$ cat src/rtl/slave_prueba2_pkg.sv
`default_nettype none
// ============================================================================
// Module   : slave_prueba2_pkg
// Purpose  : Shared constants, opcode and state encodings for the
//            Arduino-to-FPGA serial calculator slave.
// Contents : DATA_W, FRAME_BITS, CNT_W, IDX_W, opcode_e, state_t and the
//            state constants IDLE / WAIT_START / SHIFT / DONE.
// Revision : 1.0 - initial release
// ============================================================================
package slave_prueba2_pkg;

  // Width of each operand, operator and result field.
  localparam int DATA_W     = 4;
  // Payload bits after the handshake bit: op1, op2, opcode.
  localparam int FRAME_BITS = 3 * DATA_W;
  // Bit counter width; it only has to reach FRAME_BITS-1.
  localparam int CNT_W      = $clog2(FRAME_BITS);
  // Index width for selecting one bit of a DATA_W-wide field.
  localparam int IDX_W      = $clog2(DATA_W);

  typedef enum logic [3:0] {
    OP_ADD = 4'b0000,
    OP_AND = 4'b0001,
    OP_OR  = 4'b0010,
    OP_XOR = 4'b0011,
    OP_SHL = 4'b0100,
    OP_SHR = 4'b0101,
    OP_MUL = 4'b0110,
    OP_SUB = 4'b1100
  } opcode_e;

  // Receiver state encoding, kept as plain constants so the encoding is fixed.
  typedef logic [1:0] state_t;
  localparam state_t IDLE       = 2'd0;
  localparam state_t WAIT_START = 2'd1;
  localparam state_t SHIFT      = 2'd2;
  localparam state_t DONE       = 2'd3;

endpackage : slave_prueba2_pkg
`default_nettype wire

$ cat src/rtl/slave_prueba2_alu.sv
`default_nettype none
// ============================================================================
// Module   : alu_nibble
// Purpose  : Purely combinational DATA_W-bit ALU. Results wrap around and
//            no flags are produced. Unknown opcodes give zero.
// Ports    : op1, op2 [DATA_W] - operands
//            opcode  [DATA_W]   - operation select
//            result  [DATA_W]   - operation result
// Revision : 1.0 - initial release
// ============================================================================
module alu_nibble
  import slave_prueba2_pkg::*;
(
  input  logic [DATA_W-1:0] op1,
  input  logic [DATA_W-1:0] op2,
  input  logic [DATA_W-1:0] opcode,
  output logic [DATA_W-1:0] result
);

  always_comb begin
    result = '0;
    case (opcode)
      OP_ADD: result = op1 + op2;
      OP_AND: result = op1 & op2;
      OP_OR:  result = op1 | op2;
      OP_XOR: result = op1 ^ op2;
      // Shift amount uses only the two low bits of op2.
      OP_SHL: result = op1 << op2[1:0];
      OP_SHR: result = op1 >> op2[1:0];
      // Evaluated in DATA_W-bit context, so only the low product bits remain.
      OP_MUL: result = op1 * op2;
      OP_SUB: result = op1 - op2;
      default: result = '0;
    endcase
  end

endmodule : alu_nibble
`default_nettype wire

$ cat src/rtl/slave_prueba2.sv
`default_nettype none
// ============================================================================
// Module   : slave_prueba2
// Purpose  : Serial slave of the Arduino calculator link. After CS falls it
//            waits for a '1' handshake bit, shifts in op1/op2/opcode
//            MSB-first, evaluates them and shows the result on the LEDs.
//            All state changes on the falling edge of the master clock.
// Ports    : clk_arduino - master serial clock (sampled on falling edge)
//            reset       - asynchronous, active-low reset
//            MOSI        - serial data from master, MSB-first
//            CS          - chip select, active-low (high = idle / abort)
//            MISO        - serial data to master
//            leds [DATA_W] - last computed result
// Options  : RESULT_TX_EN - when defined, the previous result is sent on
//            MISO MSB-first during the first DATA_W data bits of a frame;
//            otherwise MISO is tied low.
// Revision : 1.0 - initial release
// ============================================================================
module slave_prueba2
  import slave_prueba2_pkg::*;
(
  input  logic              clk_arduino,
  input  logic              reset,
  input  logic              MOSI,
  input  logic              CS,
  output logic              MISO,
  output logic [DATA_W-1:0] leds
);

  localparam logic [CNT_W-1:0] LAST_BIT = CNT_W'(FRAME_BITS - 1);

  state_t                  state_q,  state_d;
  logic [FRAME_BITS-1:0]   shift_q,  shift_d;
  logic [CNT_W-1:0]        cnt_q,    cnt_d;
  // Single register serves as both the LED value and the stored result
  // returned on MISO; the two are always identical.
  logic [DATA_W-1:0]       result_q, result_d;

  logic [FRAME_BITS-1:0]   word;
  logic [DATA_W-1:0]       alu_result;

  // Shift register contents including the bit sampled on this edge, so the
  // result can be latched on the same edge as the last data bit.
  assign word = {shift_q[FRAME_BITS-2:0], MOSI};

  alu_nibble u_alu (
    .op1    (word[3*DATA_W-1:2*DATA_W]),
    .op2    (word[2*DATA_W-1:DATA_W]),
    .opcode (word[DATA_W-1:0]),
    .result (alu_result)
  );

  always_comb begin
    state_d  = state_q;
    shift_d  = shift_q;
    cnt_d    = cnt_q;
    result_d = result_q;
    case (state_q)
      IDLE: begin
        if (!CS) state_d = WAIT_START;
      end
      WAIT_START: begin
        if (CS) begin
          state_d = IDLE;
        end else if (MOSI) begin
          state_d = SHIFT;
          shift_d = '0;
          cnt_d   = '0;
        end
      end
      SHIFT: begin
        if (CS) begin
          // Abort: drop the partial word, keep the previous result.
          state_d = IDLE;
          shift_d = '0;
          cnt_d   = '0;
        end else begin
          shift_d = word;
          cnt_d   = cnt_q + 1'b1;
          if (cnt_q == LAST_BIT) begin
            result_d = alu_result;
            state_d  = DONE;
          end
        end
      end
      DONE: begin
        if (CS) state_d = IDLE;
      end
      default: state_d = IDLE;
    endcase
  end

  always_ff @(negedge clk_arduino or negedge reset) begin
    if (!reset) begin
      state_q  <= IDLE;
      shift_q  <= '0;
      cnt_q    <= '0;
      result_q <= '0;
    end else begin
      state_q  <= state_d;
      shift_q  <= shift_d;
      cnt_q    <= cnt_d;
      result_q <= result_d;
    end
  end

  assign leds = result_q;

`ifdef RESULT_TX_EN
  // Data bit k (counter == k) presents result[DATA_W-1-k] so the value is
  // stable across the falling edge that samples that bit.
  logic [CNT_W-1:0] tx_idx;
  assign tx_idx = CNT_W'(DATA_W - 1) - cnt_q;
  assign MISO   = (state_q == SHIFT && cnt_q < CNT_W'(DATA_W))
                  ? result_q[tx_idx[IDX_W-1:0]] : 1'b0;
`else
  assign MISO = 1'b0;
`endif

endmodule : slave_prueba2
`default_nettype wire

$ cat config.mk
export PLATFORM = ihp-sg13g2
export DESIGN_NAME = slave_prueba2
export DESIGN_NICKNAME = d
export VERILOG_FILES = /design/src/rtl/slave_prueba2_pkg.sv /design/src/rtl/slave_prueba2_alu.sv /design/src/rtl/slave_prueba2.sv
export SDC_FILE = /design/constraint.sdc
export NUM_CORES = 1
export LEC_CHECK = 0
export BUFFER_PORTS_ARGS = -buffer_cell sg13g2_buf_2
export CAP_MARGIN = 20
export CORE_ASPECT_RATIO = 0.75
export CORE_MARGIN = 20
export CORE_UTILIZATION = 50
export CTS_BUF_LIST = sg13g2_buf_4
export DETAILED_ROUTE_END_ITERATION = 6
export HOLD_SLACK_MARGIN = 0.12
export PLACE_DENSITY_LB_ADDON = 0.3
export SYNTH_ARGS = -nofsm -noshare
export SYNTH_HDL_FRONTEND = slang
export SYNTH_SLANG_ARGS = --single-unit
$ cat constraint.sdc
create_clock -name clk_arduino -period 2.4 [get_ports clk_arduino]
set_input_delay 0.48 -clock clk_arduino [delete_from_list [all_inputs] [get_ports clk_arduino]]
set_output_delay 0.48 -clock clk_arduino [all_outputs]
set_load 0.01 [all_outputs]
==> impl_summary.log, run 1 <==
INFO  metric startpoint_type_of_the_worst_setup_path = input pin
INFO  metric worstReg2RegEnd = leds[3]$_DFFE_NN0P_
INFO  metric timing_worst_slew_pin_value = between 0.2 and 0.25 ns
INFO  metric library_cell_used_as_clock_root_buffer = sg13g2_buf_4
INFO  metric cts.reportedPaths.clkPinSlew = 0.03 ns
INFO  metric p_leak = 0.155 uW
INFO  metric synth_top_cell_by_area = sg13g2_dfrbpq_1
INFO  metric ant_nets = 0
INFO  metric synth_top_flop_cell = sg13g2_dfrbpq_1
INFO  metric final_nets = 301
INFO  metric layout.filler_cells = 335
INFO  metric first_pass_iters = 4
INFO  metric globalRouteOverflowTotal = 0
INFO  metric detail_route.vias_per_cell = roughly 5.9
INFO  metric areaGrowthSynthToFinish = 14.3%
INFO  metric critPathMaxFanout = 7
INFO  metric synth.cells.most_frequent = 22 x sg13g2_nor2_1, 21 x sg13g2_dfrbpq_1, 21 x sg13g2_inv_1
INFO  metric required_arrival_time_at_the_worst_endpoint = ~1.3 ns
INFO  metric register_area = roughly 1000 sq um
INFO  metric grt_pass1_vias = between 1,500 and 2,000
INFO  metric worst-r2r-setup-slack = 0.92 ns
INFO  metric drc = 0
INFO  metric finalSetupViolCount = 3
INFO  metric failing_checks = negative setup slack
INFO  metric drt_iter0_markers = 86
INFO  metric reg2reg_from = shift_q[4]$_DFFE_NN0P_
INFO  metric total_power = 829 uW
INFO  metric final_hold_violation_count = 0
INFO  metric rows = 17
INFO  metric synthTopCellsByArea = sg13g2_dfrbpq_1 33%, sg13g2_a22oi_1 5.5%, sg13g2_o21ai_1 5.2%, sg13g2_nor2_1 5.1%, sg13g2_nand2_1 4.6%
INFO  metric yosysWarnings = 1
INFO  metric utilization = 61.2%
INFO  metric fanout_violations = 0
INFO  metric critPathArrivalTime = 1.45 ns
INFO  metric status = finished, violations left
INFO  metric wirelength_metal2 = 3030 um
INFO  metric gpl.final_weighted_congestion = 0.473
INFO  metric grt_max_degree = 9
INFO  metric postSynthRegisterBits = 21
INFO  metric detailroute.wirelength.metal4 = 133 um
INFO  metric floorplan_die_area = roughly 14,000 sq um
INFO  metric slew_headroom = between 90 and 100%
INFO  metric critPathCaptureType = flip-flop
INFO  metric synthMostInstantiatedCell = sg13g2_nor2_1
INFO  metric drv.max_cap_violation_count = 0
INFO  metric metal3_routed_length = 2990 um
INFO  metric worst_hold_slack = 0.309 ns
INFO  metric multiInputGateArea = around 1800 sq um
INFO  metric die_x = 131 um
INFO  metric cts_num_sinks = 21
INFO  metric numCtsBuffers = 5
INFO  metric half_perimeter_wire_length_after_placement = 4540 um
INFO  metric number_of_cells_traversed_by_the_worst_hold_path = 2
INFO  metric n_antenna_cell = 0
INFO  metric unrepaired_setup_endpoints_after_global_routing = yes
INFO  metric number_of_buffers_on_the_longest_clock_path = 2
INFO  metric netlist_instances = 238
INFO  metric min_path_type = reg2reg
INFO  metric cts_tree = done
INFO  metric dr_total_vias = between 1,500 and 2,000
INFO  metric synth.top_cell.area_share = 32.8%
INFO  metric antenna_found_initial = 0
INFO  metric final_layout_size_suffix_gt1_share = 7.05%
INFO  metric hold_start = cnt_q[2]$_DFFE_NN0P_
INFO  metric placement.io_buffers = 7
INFO  metric clock_latency = 0.20 ns
INFO  metric min_to = cnt_q[2]$_DFFE_NN0P_
INFO  metric avgRoutedWirePerCell = 20.7 um
INFO  metric coreArea = 5860 sq um
INFO  metric grt_pass1_wl = 10,300 um
INFO  metric yosysSeqAreaShare = between 30% and 40%
INFO  metric timing_worst_setup_path_type = in2reg
INFO  metric post_synthesis_mean_instance_area = about 13 sq um
INFO  metric preCtsSetupSlack = -0.345 ns
INFO  metric powerDensity = 231 nW/um^2
INFO  metric max_rail_drop_vdd = 2.79 mV
INFO  metric place_area = roughly 3300 sq um
INFO  metric postLayoutSetupSlackWorst = -0.180 ns
INFO  metric syn-cell-area = between 3000 and 4000 sq um
INFO  metric synthDistinctLibCells = 28
INFO  metric slew_violations = 0
INFO  metric floorplan.tapcells = 0
INFO  metric floorplan.initialDensity = 53.6%
INFO  metric clock-skew-final = 0.0159 ns
INFO  metric synth_fp_nets = approximately 240
INFO  metric cts.hold.buffers_added = 0
INFO  metric pin_count = 9
INFO  metric die_height = 109 um
INFO  metric postRouteWirelength = 6150 um
INFO  metric reg2reg_depth = 8
INFO  metric layout.cell_area.non_filler = between 3000 and 4000 sq um
INFO  metric cts_htree_levels = 2
INFO  metric grt_util_all_layers = under 10%
[placed cells by master, fill, tap and decap left out]
cell and instances:
sg13g2_inv_1 44, sg13g2_buf_1 42, sg13g2_nor2_1 21, sg13g2_dfrbpq_1 21, sg13g2_nand2_1 20, sg13g2_o21ai_1 18, sg13g2_a22oi_1 16, sg13g2_a21oi_1 14
sg13g2_nand3_1 14, sg13g2_buf_2 9, sg13g2_nand3b_1 8, sg13g2_nand2b_1 7, sg13g2_xnor2_1 7, sg13g2_nand4_1 7, sg13g2_mux2_1 6, sg13g2_a221oi_1 6
sg13g2_buf_4 6, sg13g2_nor2b_1 5, sg13g2_a21o_1 5, sg13g2_xor2_1 5, sg13g2_and2_1 4, sg13g2_or2_1 4, sg13g2_nor2b_2 2, sg13g2_nor2_2 2
sg13g2_nor3_2 1, sg13g2_mux4_1 1, sg13g2_nor3_1 1, sg13g2_tielo 1, sg13g2_buf_16 1
[flip-flops by register name, summed over array words and instances, names as in the netlist]
| name | flops |
|---|---|
| state_q | 2 |
| leds | 4 |
| shift_q | 11 |
| cnt_q | 4 |
[what timing repair did]
| item | 4_1_cts | 5_1_grt |
|---|---|---|
| setup endpoints to repair | 3 | 12 |
| setup buffers | 2 | 3 |
| pin swaps | 5 | 4 |
| endpoints found under the hold margin | 0 | 0 |
| gates resized for setup | 2 | 1 |
[routing by layer]
| layer | vias to the layer above | part of all wire (%) | track usage [%] |
|---|---|---|---|
| Metal1 | 950 | - | - |
| Metal2 | 777 | 49 | 13.5 |
| Metal3 | 32 | 49 | 11.0 |
| Metal4 | 0 | 2.2 | 0 |
| Metal5 | - | 0 | 0 |
[cell families (layout without fill, tap and decap cells)]
kind of cell	Yosys count	in the layout	share of synthesized area [%]
AND/OR/NAND/NOR	96	96	26.9
AO/OA/AOI/OAI	59	59	19.6
buffers and inverters	42	102	10.2
flip-flops	21	21	32.8
XOR/XNOR	12	12	5.55
multiplexers	7	7	4.68
other	1	1	0.231
[how the worst max path moves through the flow]
stage / depth (start not counted) / endpoint / slack, ns / start
5_1_grt: 9 / leds[2]$_DFFE_NN0P_ / -0.23 / MOSI
4_1_cts: 8 / leds[3]$_DFFE_NN0P_ / -0.15 / MOSI
3_5_place_dp: 8 / leds[3]$_DFFE_NN0P_ / -0.34 / MOSI
2_1_floorplan: 7 / leds[3]$_DFFE_NN0P_ / -0.17 / MOSI
6_report: 9 / leds[1]$_DFFE_NN0P_ / -0.18 / MOSI
3_3_place_gp: 8 / leds[1]$_DFFE_NN0P_ / -0.31 / MOSI
[report_power, final]
part	switching (uW)	internal (uW)
sequential	10.9	493
combinational	45.8	34.8
clock	136	108
[critical path: stages]
cell and delay, ns:
sg13g2_buf_16 0.06, sg13g2_or2_1 0.12, sg13g2_nor2_2 0.14, sg13g2_buf_1 0.11, sg13g2_xnor2_1 0.09, sg13g2_nand2_1 0.08
sg13g2_xnor2_1 0.11, sg13g2_a221oi_1 0.18, sg13g2_a21oi_1 0.09
[metrics by stage]
step / TNS [ns] / std cells
2_1_floorplan: -0.425 / 238
3_3_place_gp: -3.29 / 265
3_5_place_dp: -3.50 / 265
5_1_grt: -0.723 / 298
6_report: -0.457 / 298
4_1_cts: -0.356 / 295
[final cells by class]
type / count / share of cell area, %
clock buffer: 5 / 2.02
clock inverter: 24 / 3.64
inverter: 20 / 3.03
multi-input combinational: 174 / 50.0
sequential: 21 / 28.7
tie: 1 / 0.202
timing repair buffer: 53 / 12.4
Power figures use the tool's default switching activity.
==> run 2: changes to the inputs <==
--- a/config.mk
+++ b/config.mk
@@ -14,6 +14,7 @@
 export DETAILED_ROUTE_END_ITERATION = 6
 export HOLD_SLACK_MARGIN = 0.12
 export PLACE_DENSITY_LB_ADDON = 0.3
+export REMOVE_ABC_BUFFERS = 1
 export SYNTH_ARGS = -nofsm -noshare
 export SYNTH_HDL_FRONTEND = slang
 export SYNTH_SLANG_ARGS = --single-unit
==> run 2 against run 1 <==
Effect of this change: the run still ends with negative setup slack unresolved; total power rose by 1.2%; first-iteration DRC count rose by 24%; register-to-register slack improved by 0.03 ns; sequential share of layout area fell by 1.1 points; via count rose by 4.4%; non-clock buffer count rose by 6; critical path type unchanged; critical endpoint is now leds[3]$_DFFE_NN0P_.
==> impl_summary.log, run 2 (same netlist as run 1, synthesis figures left out) <==
INFO  metric cts_htree_levels = 2 (unchanged)
INFO  metric floorplan.initialDensity = 53.6% (unchanged)
INFO  metric gpl.final_weighted_congestion = 0.478 (+1.1%)
INFO  metric coreArea = 5860 sq um (unchanged)
INFO  metric reg2reg_from = shift_q[4]$_DFFE_NN0P_
INFO  metric critical_path.n_buffers_inverters = 1 (-1)
INFO  metric largest_register_ffs = 11 (unchanged)
INFO  metric drc = 0 (unchanged)
INFO  metric final_layout_size_suffix_gt1_share = 9.54% (+2.5 points)
INFO  metric hold_start = shift_q[10]$_DFFE_NN0P_
INFO  metric worst-r2r-setup-slack = 0.95 ns (+0.03 ns)
INFO  metric postRouteWirelength = 6280 um (+2.1%)
INFO  metric postLayoutSetupSlackWorst = -0.134 ns (+0.0466 ns)
INFO  metric floorplan.tapcells = 0 (unchanged)
INFO  metric timing_worst_slew_pin_value = 0.200 ns (-0.0128 ns)
INFO  metric areaGrowthSynthToFinish = 19.0%
INFO  metric grt_pass1_wl = 10,200 um (-0.97%)
INFO  metric powerDensity = 224 nW/um^2 (-2.9%)
INFO  metric fanout_violations = 0 (unchanged)
INFO  metric drt_iter0_markers = 107 (+24%)
INFO  metric critical_path_s_largest_stage_delay = 0.20 ns (+0.02 ns)
INFO  metric ant_nets = 0 (unchanged)
INFO  metric die_height = 109 um (unchanged)
INFO  metric half_perimeter_wire_length_after_placement = 4490 um (-1.0%)
INFO  metric die_x = 131 um (unchanged)
INFO  metric layout.filler_cells = 309 (-7.8%)
INFO  metric library_cell_used_as_clock_root_buffer = sg13g2_buf_4
INFO  metric drv.max_cap_violation_count = 0 (unchanged)
INFO  metric cts.reportedPaths.clkPinSlew = 0.03 ns (about the same)
INFO  metric final_hold_violation_count = 0 (unchanged)
INFO  metric cts_num_sinks = 21 (unchanged)
INFO  metric p_leak = 0.152 uW (-1.7%)
INFO  metric final_nets = 307 (+2.0%)
INFO  metric crit_chain = buf_16 -> or2_1 -> nor2_2 -> xnor2_1 -> a221oi_1 -> a221oi_1 -> mux2_1 -> o21ai_1
INFO  metric required_arrival_time_at_the_worst_endpoint = 1.26 ns (about the same)
INFO  metric failing_checks = negative setup slack
INFO  metric finalSetupViolCount = 5 (+2)
INFO  metric preCtsSetupSlack = -0.330 ns (+0.0142 ns)
INFO  metric final_cell_mix = 44 x sg13g2_inv_1, 42 x sg13g2_buf_1, 21 x sg13g2_dfrbpq_1
INFO  metric unrepaired_setup_endpoints_after_global_routing = yes
INFO  metric rows = 17 (unchanged)
INFO  metric detail_route.vias_per_cell = 6.04 (+2.3%)
INFO  metric n_antenna_cell = 0 (unchanged)
INFO  metric first_pass_iters = 4 (unchanged)
INFO  metric numCtsBuffers = 5 (unchanged)
INFO  metric number_of_buffers_on_the_longest_clock_path = 2 (unchanged)
INFO  metric clock-skew-final = 0.0140 ns (-0.00190 ns)
INFO  metric final_common_cell = sg13g2_inv_1
INFO  metric cts.hold.buffers_added = 0 (unchanged)
INFO  metric grt_pass1_vias = 1,824 (-0.055%)
INFO  metric critical-path-slowest-cell = sg13g2_mux2_1
INFO  metric critPathArrivalTime = 1.39 ns (-0.06 ns)
INFO  metric floorplan_die_area = 14,300 sq um (unchanged)
INFO  metric grt_util_all_layers = 5.96% (-0.098 points)
INFO  metric globalRouteOverflowTotal = 0 (unchanged)
INFO  metric grt_max_degree = 9 (unchanged)
INFO  metric slew_violations = 0 (unchanged)
INFO  metric status = finished, violations left
INFO  metric number_of_cells_traversed_by_the_worst_hold_path = 2 (unchanged)
INFO  metric placement.io_buffers = 7 (unchanged)
INFO  metric pin_count = 9 (unchanged)
INFO  metric critPathMostFrequentCell = sg13g2_a221oi_1
INFO  metric critPathMaxFanout = 7 (unchanged)
INFO  metric clock_latency = 0.20 ns (about the same)
INFO  metric top_cell_family_by_delay_on_the_critical_path = compound AO/OA/AOI/OAI gates
INFO  metric utilization = 63.7% (+2.5 points)
INFO  metric antenna_found_initial = 0 (unchanged)
INFO  metric dr_total_vias = 1,836 (+4.4%)
INFO  metric worst_hold_slack = 0.303 ns (-0.00677 ns)
INFO  metric min_path_type = reg2reg
INFO  metric critPathCaptureType = flip-flop
INFO  metric max_rail_drop_vdd = 3.26 mV (+17%)
INFO  metric min_to = shift_q[10]$_DFFE_NN0P_
INFO  metric startpoint_type_of_the_worst_setup_path = input pin
INFO  metric max_flop_register = shift_q
INFO  metric reg2reg_depth = 8 (unchanged)
INFO  metric cts_tree = done
INFO  metric avgRoutedWirePerCell = 20.7 um (about the same)
INFO  metric worstReg2RegEnd = leds[3]$_DFFE_NN0P_
INFO  metric timing_worst_setup_path_type = in2reg
INFO  metric slew_headroom = 92.0% (+0.51 points)
## run 2: what timing repair did
action,4_1_cts,5_1_grt
resized for setup,7,7
pin swaps,8,16
setup buffers,5,6
setup endpoints to repair,7,5
hold endpoints to repair,0,0
## run 2: how the worst max path moves through the flow
| stage | startpoint | end | cells past startpoint |
|---|---|---|---|
| floorplan | MOSI | leds[3]$_DFFE_NN0P_ | 7 |
| global placement | MOSI | leds[3]$_DFFE_NN0P_ | 8 |
| detailed placement | MOSI | leds[3]$_DFFE_NN0P_ | 8 |
| CTS | MOSI | leds[3]$_DFFE_NN0P_ | 8 |
| global route | MOSI | leds[3]$_DFFE_NN0P_ | 9 |
| finish | MOSI | leds[3]$_DFFE_NN0P_ | 8 |
## run 2: routing by layer
metal	wire, um	up-vias	global-route usage [%]
Metal1	-	964	-
Metal2	3030	823	13.3
Metal3	3070	49	10.6
Metal4	184	0	0.227
Metal5	0	-	0
## run 2: final cells by class
type	count	area, sq um	area share [%]
flip-flops and latches	21	1030	27.5
clock inverters	24	131	3.50
multi-input cells	174	1800	48.2
inverters	20	109	2.91
tie cells	1	7.26	0.194
clock buffers	5	72.6	1.94
repair buffers	59	588	15.7
## run 2: power by group
part	switching (uW)	total [uW]	internal, uW
clock	131	239	108
combinational	49.5	95.9	46.3
sequential	10.7	503	493
total	191	839	647
## run 2: metrics by stage
stage / area [sq um] / TNS, ns / cells / power, uW
finish: 3740 / -0.427 / 304 / 839
detailed placement: 3320 / -3.95 / 265 / 621
global placement: 3320 / -3.57 / 265 / 621
floorplan: 2930 / -0.506 / 217 / 584
CTS: 3620 / -0.240 / 298 / 827
global route: 3740 / -0.861 / 304 / 880
## run 2: worst min-delay path: cells and delay by family, from the launching register on
| kind | cells | cell delay (ns) |
|---|---|---|
| buffers and inverters | 1 | 0.03 |
| DFF | 1 | 0.17 |
| AOI/OAI and AO/OA | 1 | 0.06 |
==> run 3: changes to the inputs <==
--- a/config.mk
+++ b/config.mk
@@ -7,7 +7,6 @@
 export LEC_CHECK = 0
 export BUFFER_PORTS_ARGS = -buffer_cell sg13g2_buf_2
 export CAP_MARGIN = 20
-export CORE_ASPECT_RATIO = 0.75
 export CORE_MARGIN = 20
 export CORE_UTILIZATION = 50
 export CTS_BUF_LIST = sg13g2_buf_4
@@ -15,6 +14,7 @@
 export HOLD_SLACK_MARGIN = 0.12
 export PLACE_DENSITY_LB_ADDON = 0.3
 export REMOVE_ABC_BUFFERS = 1
+export SETUP_SLACK_MARGIN = 0.1
 export SYNTH_ARGS = -nofsm -noshare
 export SYNTH_HDL_FRONTEND = slang
 export SYNTH_SLANG_ARGS = --single-unit
==> run 3 against run 2 <==
Effect of this change: the flow still finishes with violations (negative setup slack); via count is 2.9% lower; final area fell by 2.3%; non-clock buffer count shrank 5; critical path depth grew 1; sequential cell count unchanged; combinational power fell by 14%; clock power barely moved; sequential power grew 0.8%; register-to-register slack improved by 0.05 ns; global-route usage shrank 0.052 points; first-iteration DRC count is 17% higher; utilization fell by 2.4 points.
==> impl_summary.log, run 3 (same netlist as run 1, synthesis figures left out) <==
INFO  metric status = finished, violations left
INFO  metric failing_checks = negative setup slack
INFO  metric cts.reportedPaths.clkPinSlew = 0.02 ns (about the same)
INFO  metric startpoint_type_of_the_worst_setup_path = input pin
INFO  metric critical_path.n_buffers_inverters = 2 (+1)
INFO  metric pin_count = 9 (unchanged)
INFO  metric critPathArrivalTime = 1.41 ns (+0.02 ns)
INFO  metric areaGrowthSynthToFinish = 16.2%
INFO  metric coreArea = 5950 sq um (+1.5%)
INFO  metric fanout_violations = 0 (unchanged)
INFO  metric finalSetupViolCount = 5 (unchanged)
INFO  metric final_layout_size_suffix_gt1_share = 9.36% (-0.17 points)
INFO  metric floorplan.initialDensity = 52.7% (-0.82 points)
INFO  metric clock_latency = 0.21 ns (about the same)
INFO  metric avgRoutedWirePerCell = 19.9 um (-3.9%)
INFO  metric powerDensity = 227 nW/um^2 (+0.96%)
INFO  metric grt_pass1_vias = 1,775 (-2.7%)
INFO  metric final_nets = 302 (-1.6%)
INFO  metric gpl.final_weighted_congestion = 0.465 (-2.6%)
INFO  metric placement.io_buffers = 7 (unchanged)
INFO  metric worst_setup_path_startpoint = MOSI
INFO  metric busiest_layer = Metal2
INFO  metric grt_util_all_layers = 5.91% (-0.052 points)
INFO  metric critical-path-slowest-cell = sg13g2_nor2_2
INFO  metric postRouteWirelength = 5940 um (-5.5%)
INFO  metric n_antenna_cell = 0 (unchanged)
INFO  metric critPathMaxFanout = 7 (unchanged)
INFO  metric half_perimeter_wire_length_after_placement = 4280 um (-4.7%)
INFO  metric max_rail_drop_vdd = 6.39 mV (+96%)
INFO  metric dr_total_vias = 1,783 (-2.9%)
INFO  metric crit_chain = buf_16 -> or2_1 -> nor2_2 -> buf_1 -> o21ai_1 -> a221oi_1 -> a221oi_1 -> mux2_1 -> o21ai_1
INFO  metric slew_headroom = 92.4% (+0.38 points)
INFO  metric drt_iter0_markers = 125 (+17%)
INFO  metric timing_worst_setup_path_type = in2reg
INFO  metric hold_start = shift_q[10]$_DFFE_NN0P_
INFO  metric library_cell_used_as_clock_root_buffer = sg13g2_buf_4
INFO  metric final_hold_violation_count = 0 (unchanged)
INFO  metric slew_violations = 0 (unchanged)
INFO  metric top_cell_family_by_delay_on_the_critical_path = compound AO/OA/AOI/OAI gates
INFO  metric ant_nets = 0 (unchanged)
INFO  metric metal2_usage = 15.6% (+2.3 points)
INFO  metric floorplan.tapcells = 0 (unchanged)
INFO  metric floorplan_die_area = 14,200 sq um (-0.47%)
INFO  metric cts_num_sinks = 21 (unchanged)
INFO  metric worst_hold_slack = 0.304 ns (+0.00106 ns)
INFO  metric final_cell_mix = 43 x sg13g2_inv_1, 40 x sg13g2_buf_1, 21 x sg13g2_dfrbpq_1
INFO  metric die_height = 119 um (+9.8%)
INFO  metric clock-skew-final = 0.0194 ns (+0.00545 ns)
INFO  metric cts_htree_levels = 2 (unchanged)
INFO  metric die_x = 119 um (-9.3%)
INFO  metric groute.layer.metal3.usage = 8.89% (-1.7 points)
INFO  metric max_flop_register = shift_q
INFO  metric globalRouteOverflowTotal = 0 (unchanged)
INFO  metric p_leak = 0.158 uW (+3.5%)
INFO  metric timing_worst_slew_pin_value = 0.190 ns (-0.00959 ns)
INFO  metric tns = -0.377 ns (+0.0506 ns)
INFO  metric final_common_cell = sg13g2_inv_1
INFO  metric largest_register_ffs = 11 (unchanged)
INFO  metric number_of_buffers_on_the_longest_clock_path = 2 (unchanged)
INFO  metric first_pass_iters = 4 (unchanged)
INFO  metric unrepaired_setup_endpoints_after_global_routing = yes
INFO  metric grt_pass1_wl = 9870 um (-3.1%)
INFO  metric drv.max_cap_violation_count = 0 (unchanged)
INFO  metric rows = 20 (+3)
INFO  metric min_path_type = reg2reg
INFO  metric metal4_usage = 0% (-0.23 points)
INFO  metric numCtsBuffers = 5 (unchanged)
INFO  metric cts_tree = done
INFO  metric reg2reg_from = shift_q[7]$_DFFE_NN0P_
INFO  metric critPathCaptureType = flip-flop
INFO  metric critical_path_s_largest_stage_delay = 0.16 ns (-0.04 ns)
INFO  metric required_arrival_time_at_the_worst_endpoint = 1.27 ns (about the same)
INFO  metric antenna_found_initial = 0 (unchanged)
INFO  metric detail_route.vias_per_cell = 5.96 (-1.3%)
INFO  metric total_power = 827 uW (-1.4%)
INFO  metric postLayoutSetupSlackWorst = -0.142 ns (-0.00892 ns)
INFO  metric grt_max_degree = 9 (unchanged)
INFO  metric drc = 0 (unchanged)
==> run 3: cell count changes in the layout (fill, tap and decap cells not counted) <==
cell	previous run	this run
sg13g2_buf_2	12	11
sg13g2_nand2_1	19	18
sg13g2_buf_1	42	40
sg13g2_nand2_2	1	2
sg13g2_buf_8	1	0
sg13g2_inv_2	0	1
sg13g2_inv_1	44	43
sg13g2_buf_16	3	2
==> run 3: area by class of cell <==
cell class	instances	area (sq um)
Clock buffer	5	72.6
Tie cell	1	7.26
Timing Repair Buffer	54	495
Multi-Input combinational cell	174	1800
Inverter	20	111
Clock inverter	24	131
Sequential cell	21	1030
Fill cell	340	2300
==> run 3: stage by stage <==
| stage | std cells | utilization [%] | setup WS [ns] | cell area, sq um |
|---|---|---|---|---|
| after floorplan | 217 | - | -0.197 | 2930 |
| after global placement | 265 | 55.5 | -0.315 | 3300 |
| after detailed placement | 265 | 55.5 | -0.337 | 3300 |
| after CTS | 294 | 59.8 | -0.117 | 3560 |
| after global routing | 299 | 61.3 | -0.208 | 3650 |
| final | 299 | 61.3 | -0.142 | 3650 |
==> run 3: worst paths after layout <==
path	to	slack, ns	cells after the start
max	leds[3]$_DFFE_NN0P_	-0.14	9
min	shift_q[10]$_DFFE_NN0P_	0.30	2
min reg2reg	shift_q[10]$_DFFE_NN0P_	0.30	2
max in group asynchronous	leds[3]$_DFFE_NN0P_	0.47	2
min in group asynchronous	cnt_q[0]$_DFFE_NN0P_	1.71	1
max reg2reg	leds[3]$_DFFE_NN0P_	1.00	8
==> run 3: timing repair <==
action / CTS / global route
setup buffers: 1 / 5
pin swaps: 6 / 9
gates cloned: 0 / 0
resized for setup: 4 / 9
setup endpoints to repair: 6 / 6
hold buffers: 0 / 0
==> run 3: per-layer routing <==
metal,wire (um),up-vias
Metal4,247,0
Metal3,2370,50
Metal1,-,952
Metal5,0,-
Metal2,3320,781
==> run 3: power breakdown <==
group          switching, uW  total (uW)  internal, uW
clock                    130         238           108
sequential              14.0         507           493
combinational           44.0        82.5          38.4
==> run 3: worst min-delay path: cells and delay by family, from the launching register on <==
family                 cells  cell delay [ns]
AO/OA/AOI/OAI              1             0.06
buffers and inverters      1             0.03
flip-flops                 1             0.17
